--- config.mk ---
export PLATFORM = ihp-sg13g2
export DESIGN_NAME = logging_bram_arbiter
export DESIGN_NICKNAME = d
export VERILOG_FILES = /design/src/rtl/logging_bram_arbiter.sv
export SDC_FILE = /design/constraint.sdc
export NUM_CORES = 1
export LEC_CHECK = 0
export ABC_AREA = 1
export BUFFER_PORTS_ARGS = -buffer_cell sg13g2_buf_2
export CELL_PAD_IN_SITES_DETAIL_PLACEMENT = 1
export CELL_PAD_IN_SITES_GLOBAL_PLACEMENT = 1
export CORE_MARGIN = 20
export CORE_UTILIZATION = 30
export DETAILED_ROUTE_END_ITERATION = 6
export HOLD_SLACK_MARGIN = 0.15
export PLACE_DENSITY = 0.74
export SKIP_LAST_GASP = 1
export SYNTH_ARGS = -nofsm -noshare
export SYNTH_HDL_FRONTEND = slang
export SYNTH_SLANG_ARGS = --single-unit
--- constraint.sdc ---
create_clock -name wb_clk_i -period 4.1 [get_ports wb_clk_i]
set_input_delay 0.82 -clock wb_clk_i [delete_from_list [all_inputs] [get_ports wb_clk_i]]
set_output_delay 0.82 -clock wb_clk_i [all_outputs]
set_load 0.02 [all_outputs]
--- src/rtl/logging_bram_arbiter.sv ---
// Arbitrates a logger write port and a Wishbone read window onto one blockram master.
// Writes append at wr_ptr as a ring buffer, or drop once full; every bram access is bounded by a timeout.
module logging_bram_arbiter #(
    parameter int DEPTH        = 2048,
    parameter bit STOP_ON_FULL = 1'b0,
    parameter int TIMEOUT      = 255
) (
    input  logic        wb_clk_i,
    input  logic        wb_rst_n_i,
    input  logic        log_en_i,
    input  logic        clr_i,
    input  logic        log_req_i,
    input  logic [15:0] log_dat_i,
    output logic        log_ack_o,
    input  logic        rd_wb_cyc_i,
    input  logic        rd_wb_stb_i,
    input  logic [11:0] rd_wb_adr_i,
    output logic [15:0] rd_wb_dat_o,
    output logic        rd_wb_ack_o,
    output logic        bram_wb_cyc_o,
    output logic        bram_wb_stb_o,
    output logic        bram_wb_we_o,
    output logic [11:0] bram_wb_adr_o,
    output logic [15:0] bram_wb_dat_o,
    input  logic [15:0] bram_wb_dat_i,
    input  logic        bram_wb_ack_i,
    output logic [11:0] wr_ptr_o,
    output logic [12:0] count_o,
    output logic [15:0] drop_cnt_o,
    output logic        wrapped_o,
    output logic        err_o
);

    localparam logic [11:0] PTR_LAST = 12'(DEPTH - 1);
    localparam logic [12:0] CNT_FULL = 13'(DEPTH);
    localparam logic [7:0]  TMO_LAST = 8'(TIMEOUT - 1);

    typedef enum logic [1:0] {IDLE, WR, RD} state_t;

    typedef struct packed {
        logic        cyc;
        logic        stb;
        logic        we;
        logic [11:0] adr;
        logic [15:0] dat;
    } bram_req_t;

    state_t    state_q, state_d;
    bram_req_t bram_q, bram_d;
    logic        log_ack_q, log_ack_d;
    logic        rd_ack_q, rd_ack_d;
    logic [15:0] rd_dat_q, rd_dat_d;
    logic [11:0] wr_ptr_q, wr_ptr_d;
    logic [12:0] count_q, count_d;
    logic [15:0] drop_q, drop_d;
    logic        wrapped_q, wrapped_d;
    logic        err_q, err_d;
    logic        last_wr_q, last_wr_d;
    logic [7:0]  tmo_q, tmo_d;
    logic        clr_seen_q, clr_seen_d;

    logic wr_pend, rd_pend, full, tmo_hit;

    // A requester whose ack is still high is presenting the request just served.
    assign wr_pend = log_req_i && log_en_i && !log_ack_q;
    assign rd_pend = rd_wb_cyc_i && rd_wb_stb_i && !rd_ack_q;
    assign full    = STOP_ON_FULL && (count_q == CNT_FULL);
    assign tmo_hit = (tmo_q == TMO_LAST);

    always_comb begin
        state_d    = state_q;
        bram_d     = bram_q;
        log_ack_d  = 1'b0;
        rd_ack_d   = 1'b0;
        rd_dat_d   = rd_dat_q;
        wr_ptr_d   = wr_ptr_q;
        count_d    = count_q;
        drop_d     = drop_q;
        wrapped_d  = wrapped_q;
        err_d      = err_q;
        last_wr_d  = last_wr_q;
        tmo_d      = tmo_q;
        clr_seen_d = clr_seen_q;

        case (state_q)
            IDLE: begin
                tmo_d      = 8'd0;
                clr_seen_d = clr_i;
                if (wr_pend && (!rd_pend || !last_wr_q)) begin
                    last_wr_d = 1'b1;
                    if (full) begin
                        log_ack_d = 1'b1;
                        drop_d    = (drop_q == 16'hFFFF) ? drop_q : drop_q + 16'd1;
                    end else begin
                        state_d = WR;
                        bram_d  = '{cyc: 1'b1, stb: 1'b1, we: 1'b1, adr: wr_ptr_q, dat: log_dat_i};
                    end
                end else if (rd_pend) begin
                    last_wr_d = 1'b0;
                    state_d   = RD;
                    bram_d    = '{cyc: 1'b1, stb: 1'b1, we: 1'b0, adr: rd_wb_adr_i, dat: 16'h0};
                end
            end
            WR: begin
                if (clr_i) clr_seen_d = 1'b1;
                if (bram_wb_ack_i || tmo_hit) begin
                    state_d    = IDLE;
                    bram_d.cyc = 1'b0;
                    bram_d.stb = 1'b0;
                    bram_d.we  = 1'b0;
                    log_ack_d  = 1'b1;
                end
                if (bram_wb_ack_i) begin
                    // A clear seen during the access leaves the pointer at zero.
                    if (!clr_seen_q) begin
                        wr_ptr_d  = (wr_ptr_q == PTR_LAST) ? 12'd0 : wr_ptr_q + 12'd1;
                        wrapped_d = wrapped_q || (wr_ptr_q == PTR_LAST);
                        count_d   = (count_q == CNT_FULL) ? count_q : count_q + 13'd1;
                    end
                end else if (tmo_hit) begin
                    err_d  = 1'b1;
                    drop_d = (drop_q == 16'hFFFF) ? drop_q : drop_q + 16'd1;
                end else begin
                    tmo_d = tmo_q + 8'd1;
                end
            end
            RD: begin
                if (bram_wb_ack_i || tmo_hit) begin
                    state_d    = IDLE;
                    bram_d.cyc = 1'b0;
                    bram_d.stb = 1'b0;
                    rd_ack_d   = 1'b1;
                end
                if (bram_wb_ack_i) begin
                    rd_dat_d = bram_wb_dat_i;
                end else if (tmo_hit) begin
                    rd_dat_d = 16'hDEAD;
                    err_d    = 1'b1;
                end else begin
                    tmo_d = tmo_q + 8'd1;
                end
            end
            default: state_d = IDLE;
        endcase

        if (clr_i) begin
            wr_ptr_d  = 12'd0;
            count_d   = 13'd0;
            wrapped_d = 1'b0;
            err_d     = 1'b0;
            drop_d    = 16'd0;
        end
    end

    always_ff @(posedge wb_clk_i or negedge wb_rst_n_i) begin
        if (!wb_rst_n_i) begin
            state_q    <= IDLE;
            bram_q     <= '0;
            log_ack_q  <= 1'b0;
            rd_ack_q   <= 1'b0;
            rd_dat_q   <= 16'd0;
            wr_ptr_q   <= 12'd0;
            count_q    <= 13'd0;
            drop_q     <= 16'd0;
            wrapped_q  <= 1'b0;
            err_q      <= 1'b0;
            last_wr_q  <= 1'b0;
            tmo_q      <= 8'd0;
            clr_seen_q <= 1'b0;
        end else begin
            state_q    <= state_d;
            bram_q     <= bram_d;
            log_ack_q  <= log_ack_d;
            rd_ack_q   <= rd_ack_d;
            rd_dat_q   <= rd_dat_d;
            wr_ptr_q   <= wr_ptr_d;
            count_q    <= count_d;
            drop_q     <= drop_d;
            wrapped_q  <= wrapped_d;
            err_q      <= err_d;
            last_wr_q  <= last_wr_d;
            tmo_q      <= tmo_d;
            clr_seen_q <= clr_seen_d;
        end
    end

    assign bram_wb_cyc_o = bram_q.cyc;
    assign bram_wb_stb_o = bram_q.stb;
    assign bram_wb_we_o  = bram_q.we;
    assign bram_wb_adr_o = bram_q.adr;
    assign bram_wb_dat_o = bram_q.dat;
    assign log_ack_o     = log_ack_q;
    assign rd_wb_ack_o   = rd_ack_q;
    assign rd_wb_dat_o   = rd_dat_q;
    assign wr_ptr_o      = wr_ptr_q;
    assign count_o       = count_q;
    assign drop_cnt_o    = drop_q;
    assign wrapped_o     = wrapped_q;
    assign err_o         = err_q;

endmodule

==> qor.txt, run 1 <==
Total Wirelength: 20570 um
diode count: 0
Clock Tree Root: buf_8
register clock-pin slew on the reported worst setup and hold paths: 0.03 ns
worst-path fanout max: 8
post-DR vias/cell: 5.489
GRT Util Overall: 6.350%
Top Usage Layer GRT: Metal2
Final Setup Violations: 0
grt total ovfl: 0
layout cell share with drive strength beyond 1: 22.40%
Initial Util: 30.79%
first-pass GRT wire length: 31720 um
Net Switching: 0.7580 mW
mean post-synth cell area: 15.38 sq um
Power Total: 3.252 mW
hold slack: 0.2875 ns
Hold Crit Start: rd_wb_dat_o[13]
Port Buffer Count: 143
post-route ant nets: 0
Gate power share: 18.3%
Finished Core Util: 38.49%
H-tree depth: 4
synth warn: 1
DP Area: 10050 sq um
# rows: 44
Post-Syn Nets: 616
CP startpoint kind: register
RSZ-0062 raised after global routing: false
postcts setup bufs: 0
DP HPWL: 16800 um
CTS Buffer Depth: 2
GP Congestion: 0.5781
post-DR wirelength/cell: 27.43 um
non-filler cells, final: 750
pre-CTS WS: 1.823 ns
pin count of the biggest net entering global routing: 17
Rel. slew slack: 86.13%
CTS tree: built
outcome: complete, but fails checks
FMAX: 475.8 MHz
Internal: 2.493 mW
Worst VDD drop: 3478 uV
latest clock arrival within the worst-skew pair: 0.30 ns
nature of the critical path endpoint: register
PwrDens: 299.7 nW/um^2
Netlist Area Pre-Place: 8676 sq um
failing checks: fanout limit
Crit. Startpoint: drop_cnt_o[0]
post-layout min period: 2.102 ns
Cell variety after synth: 27
Die Span Y: 210.1 um
Die Wd: 210.1 um
area grow syn2layout: 25.03%
Seq/Total Area, Yosys: 58.16%
launching point of the worst reg2reg path: drop_cnt_o[0]
TNS Setup: 0 ns
max_cap viols: 0
Nets: 795
max-slew violations: 0
Num CTS Buffers: 17
hold buffers post-CTS: 0
Placed Cells: 724
Switching Fraction: 23.31%
Pleak: 1067 nW
GR Util Metal2: 17.03%
CP required: 4.28 ns
DIE AREA: 44130 sq um
CP Class: register to register
GR Util Metal4: 0%
Worst Skew: 0.008085 ns
initial antenna violation count: 0
Flop pwr share: 54.2%
cells after synthesis: 564
Tcrit/Tclk final: 51.26%
tapcells inserted: 0
post-synthesis register bit count: 103
CTS sink cnt: 103
drt initial violations: 149
Setup WS post-layout: 1.998 ns
core area: 28180 sq um
HP Class: register to register
Clk pwr share: 27.4%
max-fanout violation count: 1
GR Util Metal3: 9.250%
worst slew pin tran: 0.3479 ns
Critical Path AT: 2.28 ns
Final Hold Viols: 0
# resized after CTS: 0
drc violations: 0
TritonRoute pass-1 iters: 4
vias in the first global route: 4495
final instance area: 10850 sq um
number of top-level pins: 144
Via Count: 4117
-- power groups by stage --
stage | sequential [mW] | clock [mW] | combinational [mW]
after floorplan | 1.88 | 0 | 0.206
after global placement | 1.77 | 0 | 0.600
after detailed placement | 1.78 | 0 | 0.608
after CTS | 1.77 | 0.910 | 0.610
after global routing | 1.78 | 0.948 | 0.660
final | 1.76 | 0.892 | 0.597
-- registers in the layout (all words and copies together) (netlist names), 2 cells and up --
| signal | flops |
|---|---|
| bram_wb_adr_o | 12 |
| drop_cnt_o | 16 |
| wr_ptr_o | 12 |
| count_o | 13 |
| tmo_q | 8 |
| rd_wb_dat_o | 16 |
| bram_wb_dat_o | 16 |
| state_q | 2 |
-- cell usage after synthesis --
cell type  number  share of area, %
nor2b_1        18               1.9
inv_1         124               7.8
a221oi_1        3              0.50
a21oi_1        14               1.5
nand2b_1        1              0.10
nand3b_1        1              0.15
nand4_1         6              0.75
and2_1          2              0.21
a22oi_1        23               2.9
nor3_2          4              0.75
buf_8           1              0.27
xnor2_1         1              0.17
nor2_1         70               5.9
a21o_1          1              0.15
a21oi_2         1              0.17
nand3_1        23               2.4
nand2_1        58               4.9
buf_2           1              0.10
buf_4           4              0.67
nor2_2          1              0.13
nor3_1         40               4.2
nor4_1          1              0.13
buf_1          14               1.2
dfrbpq_1      103                58
and3_1          1              0.15
o21ai_1        46               4.8
inv_2           2              0.17
-- critical path: stages (launching register included) --
cell	delay (ns)
dfrbpq_1	0.24
nand3_1	0.20
nor3_2	0.14
nand4_1	0.26
nor2_2	0.12
nand3_1	0.20
nor3_2	0.15
nand3_1	0.26
buf_1	0.21
nand3_1	0.06
nand2_1	0.06
nor2_1	0.07
-- layout by cell type, fill, tap and decap left out, types with 6 or more instances in the layout --
cell      Yosys  layout
buf_16        0      16
a21oi_1      14      14
buf_2         1     143
nor2_1       70      70
inv_1       124     133
nand4_1       6       6
nand3_1      23      23
a22oi_1      23      23
dfrbpq_1    103     103
o21ai_1      46      46
nand2_1      58      58
nor2b_1      18      18
buf_1        14      37
nor3_1       40      40
-- cell families (layout without fill, tap and decap cells) --
logic type | after synthesis | count (layout) | synth area share [%]
flip-flops | 103 | 103 | 58.16
XOR/XNOR | 1 | 1 | 0.1673
AND/OR/NAND/NOR | 226 | 226 | 21.54
buffers and inverters | 146 | 332 | 10.16
AO/OA/AOI/OAI | 88 | 88 | 9.966
-- layout make-up --
class                      instances  area, sq um
inverter                         126        689.5
sequential                       103         5046
timing repair buffer             180         1566
fill                            2044        17330
multi-input combinational        315         2749
clock buffer                      17        749.3
clock inverter                     9        48.99
-- routing by layer --
metal | vias to the layer above | wire length (um)
Metal1 | 2240 | -
Metal3 | 34 | 8397
Metal4 | 0 | 212
Metal5 | - | 0
Metal2 | 1843 | 11960
-- final timing paths --
path / end / slack (ns) / cells after the start
worst min register to register: rd_wb_dat_o[13] / 0.29 / 2
min in group asynchronous: bram_wb_adr_o[9] / 0.75 / 1
worst max register to register: drop_cnt_o[1] / 2.00 / 11
max in group asynchronous: rd_wb_dat_o[3] / 2.40 / 5
worst min-delay path: rd_wb_dat_o[13] / 0.29 / 2
worst max-delay path: drop_cnt_o[1] / 2.00 / 11
Power figures use the tool's default switching activity.
==> run 2: changes to the inputs <==
Clock period 4.1 ns to 2.1 ns, I/O delays scaled along.
==> run 2 against run 1 <==
Effect of this change: clock power rose by 95%; sequential cell count unchanged; global-route usage fell by 0.081 points; first-iteration DRC count fell by 20%; setup slack lost 1.8 ns; fmax grew 11%; sequential share of layout area fell by 0.34 points; the flow still finishes with violations (fanout limit); die area unchanged; clock skew fell by 0.0051 ns; highest routed layer unchanged; worst hold slack got worse by 0.0011 ns; sequential power is 95% higher; power rose by 95%.
==> qor.txt, run 2 (synthesis results as in run 1) <==
# rows: 44 (unchanged)
FMAX: 527.2 MHz (was 475.8 MHz)
pre-CTS WS: 0.1561 ns (was 1.823 ns)
tapcells inserted: 0 (unchanged)
# resized after CTS: 0 (unchanged)
grt total ovfl: 0 (unchanged)
post-route ant nets: 0 (unchanged)
H-tree depth: 4 (unchanged)
core area: 28180 sq um (unchanged)
GRT Util Overall: 6.269% (was 6.350%)
layout cell share with drive strength beyond 1: 22.63% (was 22.40%)
Finished Core Util: 38.78% (was 38.49%)
first-pass GRT wire length: 31380 um (was 31720 um)
final instance area: 10930 sq um (was 10850 sq um)
Worst Skew: 0.002955 ns (was 0.008085 ns)
Metal3 wire length: 8446 um (was 8397 um)
Port Buffer Count: 143 (unchanged)
nature of the critical path endpoint: register (unchanged)
failing checks: fanout limit (unchanged)
DIE AREA: 44130 sq um (unchanged)
non-filler cells, final: 760 (was 750)
Rel. slew slack: 85.19% (was 86.13%)
initial antenna violation count: 0 (unchanged)
reg2reg setup slack: 0.20 ns (was 2.00 ns)
register clock-pin slew on the reported worst setup and hold paths: 0.03 ns (about the same)
Critical Path AT: 2.07 ns (was 2.28 ns)
DP Area: 10110 sq um (was 10050 sq um)
hold slack: 0.2864 ns (was 0.2875 ns)
post-DR wirelength/cell: 26.90 um (was 27.43 um)
most frequent cells in the layout: buf_2 (147), inv_1 (133), dfrbpq_1 (103), nor2_1 (70), nand2_1 (58) (was buf_2 (143), inv_1 (133), dfrbpq_1 (103), nor2_1 (70), nand2_1 (58))
Num CTS Buffers: 17 (unchanged)
latest clock arrival within the worst-skew pair: 0.30 ns (about the same)
drc violations: 0 (unchanged)
Clock Tree Root: buf_8 (unchanged)
CTS tree: built (unchanged)
CTS sink cnt: 103 (unchanged)
most common cell after layout, fill and taps aside: buf_2 (unchanged)
Final Setup Violations: 0 (unchanged)
PwrDens: 581.1 nW/um^2 (was 299.7 nW/um^2)
vias in the first global route: 4516 (was 4495)
TritonRoute pass-1 iters: 4 (unchanged)
worst slew pin tran: 0.3714 ns (was 0.3479 ns)
area grow syn2layout: 25.95% (was 25.03%)
number of top-level pins: 144 (unchanged)
max-fanout violation count: 1 (unchanged)
post-DR vias/cell: 5.474 (was 5.489)
post-layout min period: 1.897 ns (was 2.102 ns)
Tcrit/Tclk final: 90.33% (was 51.26%)
Worst VDD drop: 10990 uV (was 3478 uV)
diode count: 0 (unchanged)
TNS Setup: 0 ns (unchanged)
CP Class: register to register (unchanged)
Die Wd: 210.1 um (unchanged)
Setup WS post-layout: 0.2031 ns (was 1.998 ns)
max-slew violations: 0 (unchanged)
max_cap viols: 0 (unchanged)
DP HPWL: 16650 um (was 16800 um)
Final Hold Viols: 0 (unchanged)
CP startpoint kind: register (unchanged)
outcome: complete, but fails checks (unchanged)
DR WL Metal4: 104 um (was 212 um)
CTS Buffer Depth: 2 (unchanged)
drt initial violations: 119 (was 149)
Initial Util: 30.79% (unchanged)
hold buffers post-CTS: 0 (unchanged)
Pleak: 1063 nW (was 1067 nW)
HP Class: primary input to register (was register to register)
Via Count: 4160 (was 4117)
pin count of the biggest net entering global routing: 17 (unchanged)
CP required: 2.28 ns (was 4.28 ns)
worst-path fanout max: 8 (unchanged)
Power Total: 6.351 mW (was 3.252 mW)
Placed Cells: 731 (was 724)
Total Wirelength: 20440 um (was 20570 um)
Die Span Y: 210.1 um (unchanged)
GP Congestion: 0.5748 (was 0.5781)
Nets: 805 (was 795)
wire length on Metal2: 11890 um (was 11960 um)
-- run 2: final cells by class --
| type | count | area, sq um |
|---|---|---|
| Fill cell | 2045 | 17250 |
| Sequential cell | 103 | 5046 |
| Multi-Input combinational cell | 315 | 2749 |
| Timing Repair Buffer | 190 | 1646 |
| Clock buffer | 17 | 749.3 |
| Inverter | 126 | 689.5 |
| Clock inverter | 9 | 48.99 |
-- run 2: timing repair --
item | 4_1_cts | 5_1_grt
setup buffers | 0 | 3
hold endpoints to repair | 0 | 0
endpoints found under the setup margin | 0 | 10
-- run 2: where the power goes --
part | switching, mW | internal (mW)
clock | 0.584 | 1.15
combinational | 0.749 | 0.428
sequential | 0.147 | 3.29
-- run 2: final timing paths --
kind / start / end / depth (start not counted)
min: log_dat_i[2] / bram_wb_dat_o[2] / 3
max in group asynchronous: wb_rst_n_i / rd_wb_dat_o[14] / 3
max reg2reg: drop_cnt_o[0] / drop_cnt_o[2] / 12
max: drop_cnt_o[0] / drop_cnt_o[2] / 12
min reg2reg: rd_wb_dat_o[2] / rd_wb_dat_o[2] / 2
min in group asynchronous: wb_rst_n_i / bram_wb_adr_o[10] / 2
-- run 2: critical path, stage by stage, from the launching register on --
cell and delay [ns]:
dfrbpq_1 0.23, nand3_1 0.20, nor3_2 0.15, nand4_1 0.13, buf_2 0.12, nor2_2 0.07
nand3_1 0.18, nor3_2 0.14, nand3_1 0.21, buf_2 0.17, nand3_1 0.05, nand2_1 0.05
nor2_1 0.07
-- run 2: layer usage --
layer | track usage (%) | share of wire (%) | vias up
Metal1 | - | - | 2252
Metal2 | 16.58 | 58 | 1891
Metal5 | 0 | 0 | -
Metal3 | 9.311 | 41 | 17
Metal4 | 0 | 0.51 | 0
==> run 3: changes to the inputs <==
Settings changed: CAP_MARGIN from default to 25, MAX_ROUTING_LAYER from default to Metal4.
==> run 3 against run 2 <==
Effect of this change: the run still ends with fanout limit unresolved; first-iteration DRC count decreased by 3.4%; fmax increased by 0.69%; clock power hardly changed; largest cell class unchanged; critical path type unchanged; final cell count unchanged; worst hold slack about the same; setup slack gained 0.013 ns; non-clock buffer count unchanged; sequential share of layout area unchanged; routed wire length is essentially flat; power about the same; sequential cell count stayed put.
==> qor.txt, run 3 (synthesis results as in run 1) <==
outcome: complete, but fails checks (unchanged)
failing checks: fanout limit (unchanged)
crit-path max cell delay: 0.23 ns (about the same)
DP HPWL: 16650 um (unchanged)
CP required: 2.28 ns (about the same)
Rel. slew slack: 85.35% (was 85.19%)
Die Span Y: 210.1 um (unchanged)
HP Class: primary input to register (unchanged)
Tcrit/Tclk final: 89.71% (was 90.33%)
Port Buffer Count: 143 (unchanged)
GP Congestion: 0.7019 (was 0.5748)
wire length on Metal2: 11780 um (was 11890 um)
grt total ovfl: 0 (unchanged)
Metal3 wire length: 8449 um (was 8446 um)
Switching Fraction: 23.32% (was 23.30%)
CTS tree: built (unchanged)
latest clock arrival within the worst-skew pair: 0.30 ns (about the same)
Flop pwr share: 54.1% (about the same)
vias in the first global route: 4542 (was 4516)
CTS Buffer Depth: 2 (unchanged)
Nets: 805 (unchanged)
max-fanout violation count: 1 (unchanged)
H-tree depth: 4 (unchanged)
drc violations: 0 (unchanged)
Worst Skew: 0.002952 ns (was 0.002955 ns)
Critical Path AT: 2.06 ns (was 2.07 ns)
DP Area: 10110 sq um (unchanged)
number of top-level pins: 144 (unchanged)
initial antenna violation count: 0 (unchanged)
DR WL Metal4: 226 um (was 104 um)
TNS Setup: 0 ns (unchanged)
CP Class: register to register (unchanged)
FMAX: 530.8 MHz (was 527.2 MHz)
Internal: 4.870 mW (about the same)
register clock-pin slew on the reported worst setup and hold paths: 0.03 ns (about the same)
CP startpoint kind: register (unchanged)
# rows: 44 (unchanged)
Initial Util: 30.79% (unchanged)
worst-path fanout max: 8 (unchanged)
final instance area: 10930 sq um (unchanged)
pre-CTS WS: 0.1561 ns (unchanged)
Total Wirelength: 20450 um (was 20440 um)
Slowest-stage cell, CP: dfrbpq_1 (unchanged)
first-pass GRT wire length: 31440 um (was 31380 um)
Clk pwr share: 27.4% (about the same)
hold buffers post-CTS: 0 (unchanged)
Net Switching: 1.481 mW (was 1.480 mW)
tapcells inserted: 0 (unchanged)
nature of the critical path endpoint: register (unchanged)
Final Setup Violations: 0 (unchanged)
PwrDens: 581.2 nW/um^2 (was 581.1 nW/um^2)
worst path cell trace: nand3_1 > nor3_2 > nand4_1 > buf_2 > nor2_2 > nand3_1 > nor3_2 > nand3_1 > buf_2 > nand3_1 > nand2_1 > nor2_1 (unchanged)
DIE AREA: 44130 sq um (unchanged)
most used cell, CP: nand3_1 (unchanged)
Clock Tree Root: buf_8 (unchanged)
CTS sink cnt: 103 (unchanged)
most frequent cells in the layout: buf_2 (147), inv_1 (133), dfrbpq_1 (103), nor2_1 (70), nand2_1 (58) (unchanged)
Pleak: 1063 nW (unchanged)
worst slew pin tran: 0.3672 ns (was 0.3714 ns)
Gate power share: 18.5% (about the same)
diode count: 0 (unchanged)
most common cell after layout, fill and taps aside: buf_2 (unchanged)
Die Wd: 210.1 um (unchanged)
Num CTS Buffers: 17 (unchanged)
Setup WS post-layout: 0.2162 ns (was 0.2031 ns)
GRT Util Overall: 8.692% (was 6.269%)
post-layout min period: 1.884 ns (was 1.897 ns)
Worst VDD drop: 10980 uV (was 10990 uV)
Final Hold Viols: 0 (unchanged)
layout cell share with drive strength beyond 1: 22.63% (unchanged)
post-DR vias/cell: 5.495 (was 5.474)
drt initial violations: 115 (was 119)
TritonRoute pass-1 iters: 4 (unchanged)
Finished Core Util: 38.78% (unchanged)
max_cap viols: 0 (unchanged)
core area: 28180 sq um (unchanged)
post-DR wirelength/cell: 26.91 um (was 26.90 um)
pin count of the biggest net entering global routing: 17 (unchanged)
Via Count: 4176 (was 4160)
post-route ant nets: 0 (unchanged)
area grow syn2layout: 25.95% (unchanged)
max-slew violations: 0 (unchanged)
run 3: cell counts in the layout (fill, tap and decap cells not counted):
No cell type changed its count.
run 3: path summary, 6_finish.rpt:
kind                                     start           endpoint  slack [ns]  cells after the start
worst max-delay path             drop_cnt_o[0]      drop_cnt_o[2]        0.22                     12
worst min-delay path              log_dat_i[2]   bram_wb_dat_o[2]        0.29                      3
worst max register to register   drop_cnt_o[0]      drop_cnt_o[2]        0.22                     12
worst min register to register  rd_wb_dat_o[2]     rd_wb_dat_o[2]        0.29                      2
max in group asynchronous           wb_rst_n_i    rd_wb_dat_o[14]        1.21                      3
min in group asynchronous           wb_rst_n_i  bram_wb_adr_o[10]        0.51                      2
run 3: power groups by stage:
| stage | combinational (mW) | clock, mW | sequential (mW) |
|---|---|---|---|
| after CTS | 1.19 | 1.78 | 3.44 |
| after global placement | 1.18 | 0 | 3.45 |
| final | 1.18 | 1.74 | 3.44 |
| after detailed placement | 1.19 | 0 | 3.47 |
| after floorplan | 0.401 | 0 | 3.68 |
| after global routing | 1.29 | 1.86 | 3.47 |
run 3: repair_timing:
action | 4_1_cts | 5_1_grt
endpoints found under the setup margin | 0 | 10
setup buffers | 0 | 3
gates resized for setup | 0 | 0
run 3: area by class of cell:
type	instances	area (sq um)
Clock buffer	17	749.3
Clock inverter	9	48.99
Fill cell	2045	17250
Inverter	126	689.5
Multi-Input combinational cell	315	2749
Sequential cell	103	5046
Timing Repair Buffer	190	1646
run 3: per-stage QoR:
step | hold slack [ns] | power, mW | std cells
2_1_floorplan | 0.2659 | 4.077 | 564
3_3_place_gp | 0.2780 | 4.630 | 731
3_5_place_dp | 0.2808 | 4.656 | 731
4_1_cts | 0.2651 | 6.416 | 757
5_1_grt | 0.2632 | 6.618 | 760
6_report | 0.2868 | 6.352 | 760
run 3: layer usage:
metal	track usage, %	vias up	part of all wire, %
Metal5	-	-	0
Metal4	0	0	1.1
Metal3	9.304	22	41
Metal2	16.59	1898	58
Metal1	-	2256	-
run 3: critical path: cells and delay by family (launching register included):
family | cells | cell delay, ns
buffers and inverters | 2 | 0.29
DFF | 1 | 0.23
and+or+nand+nor | 10 | 1.25
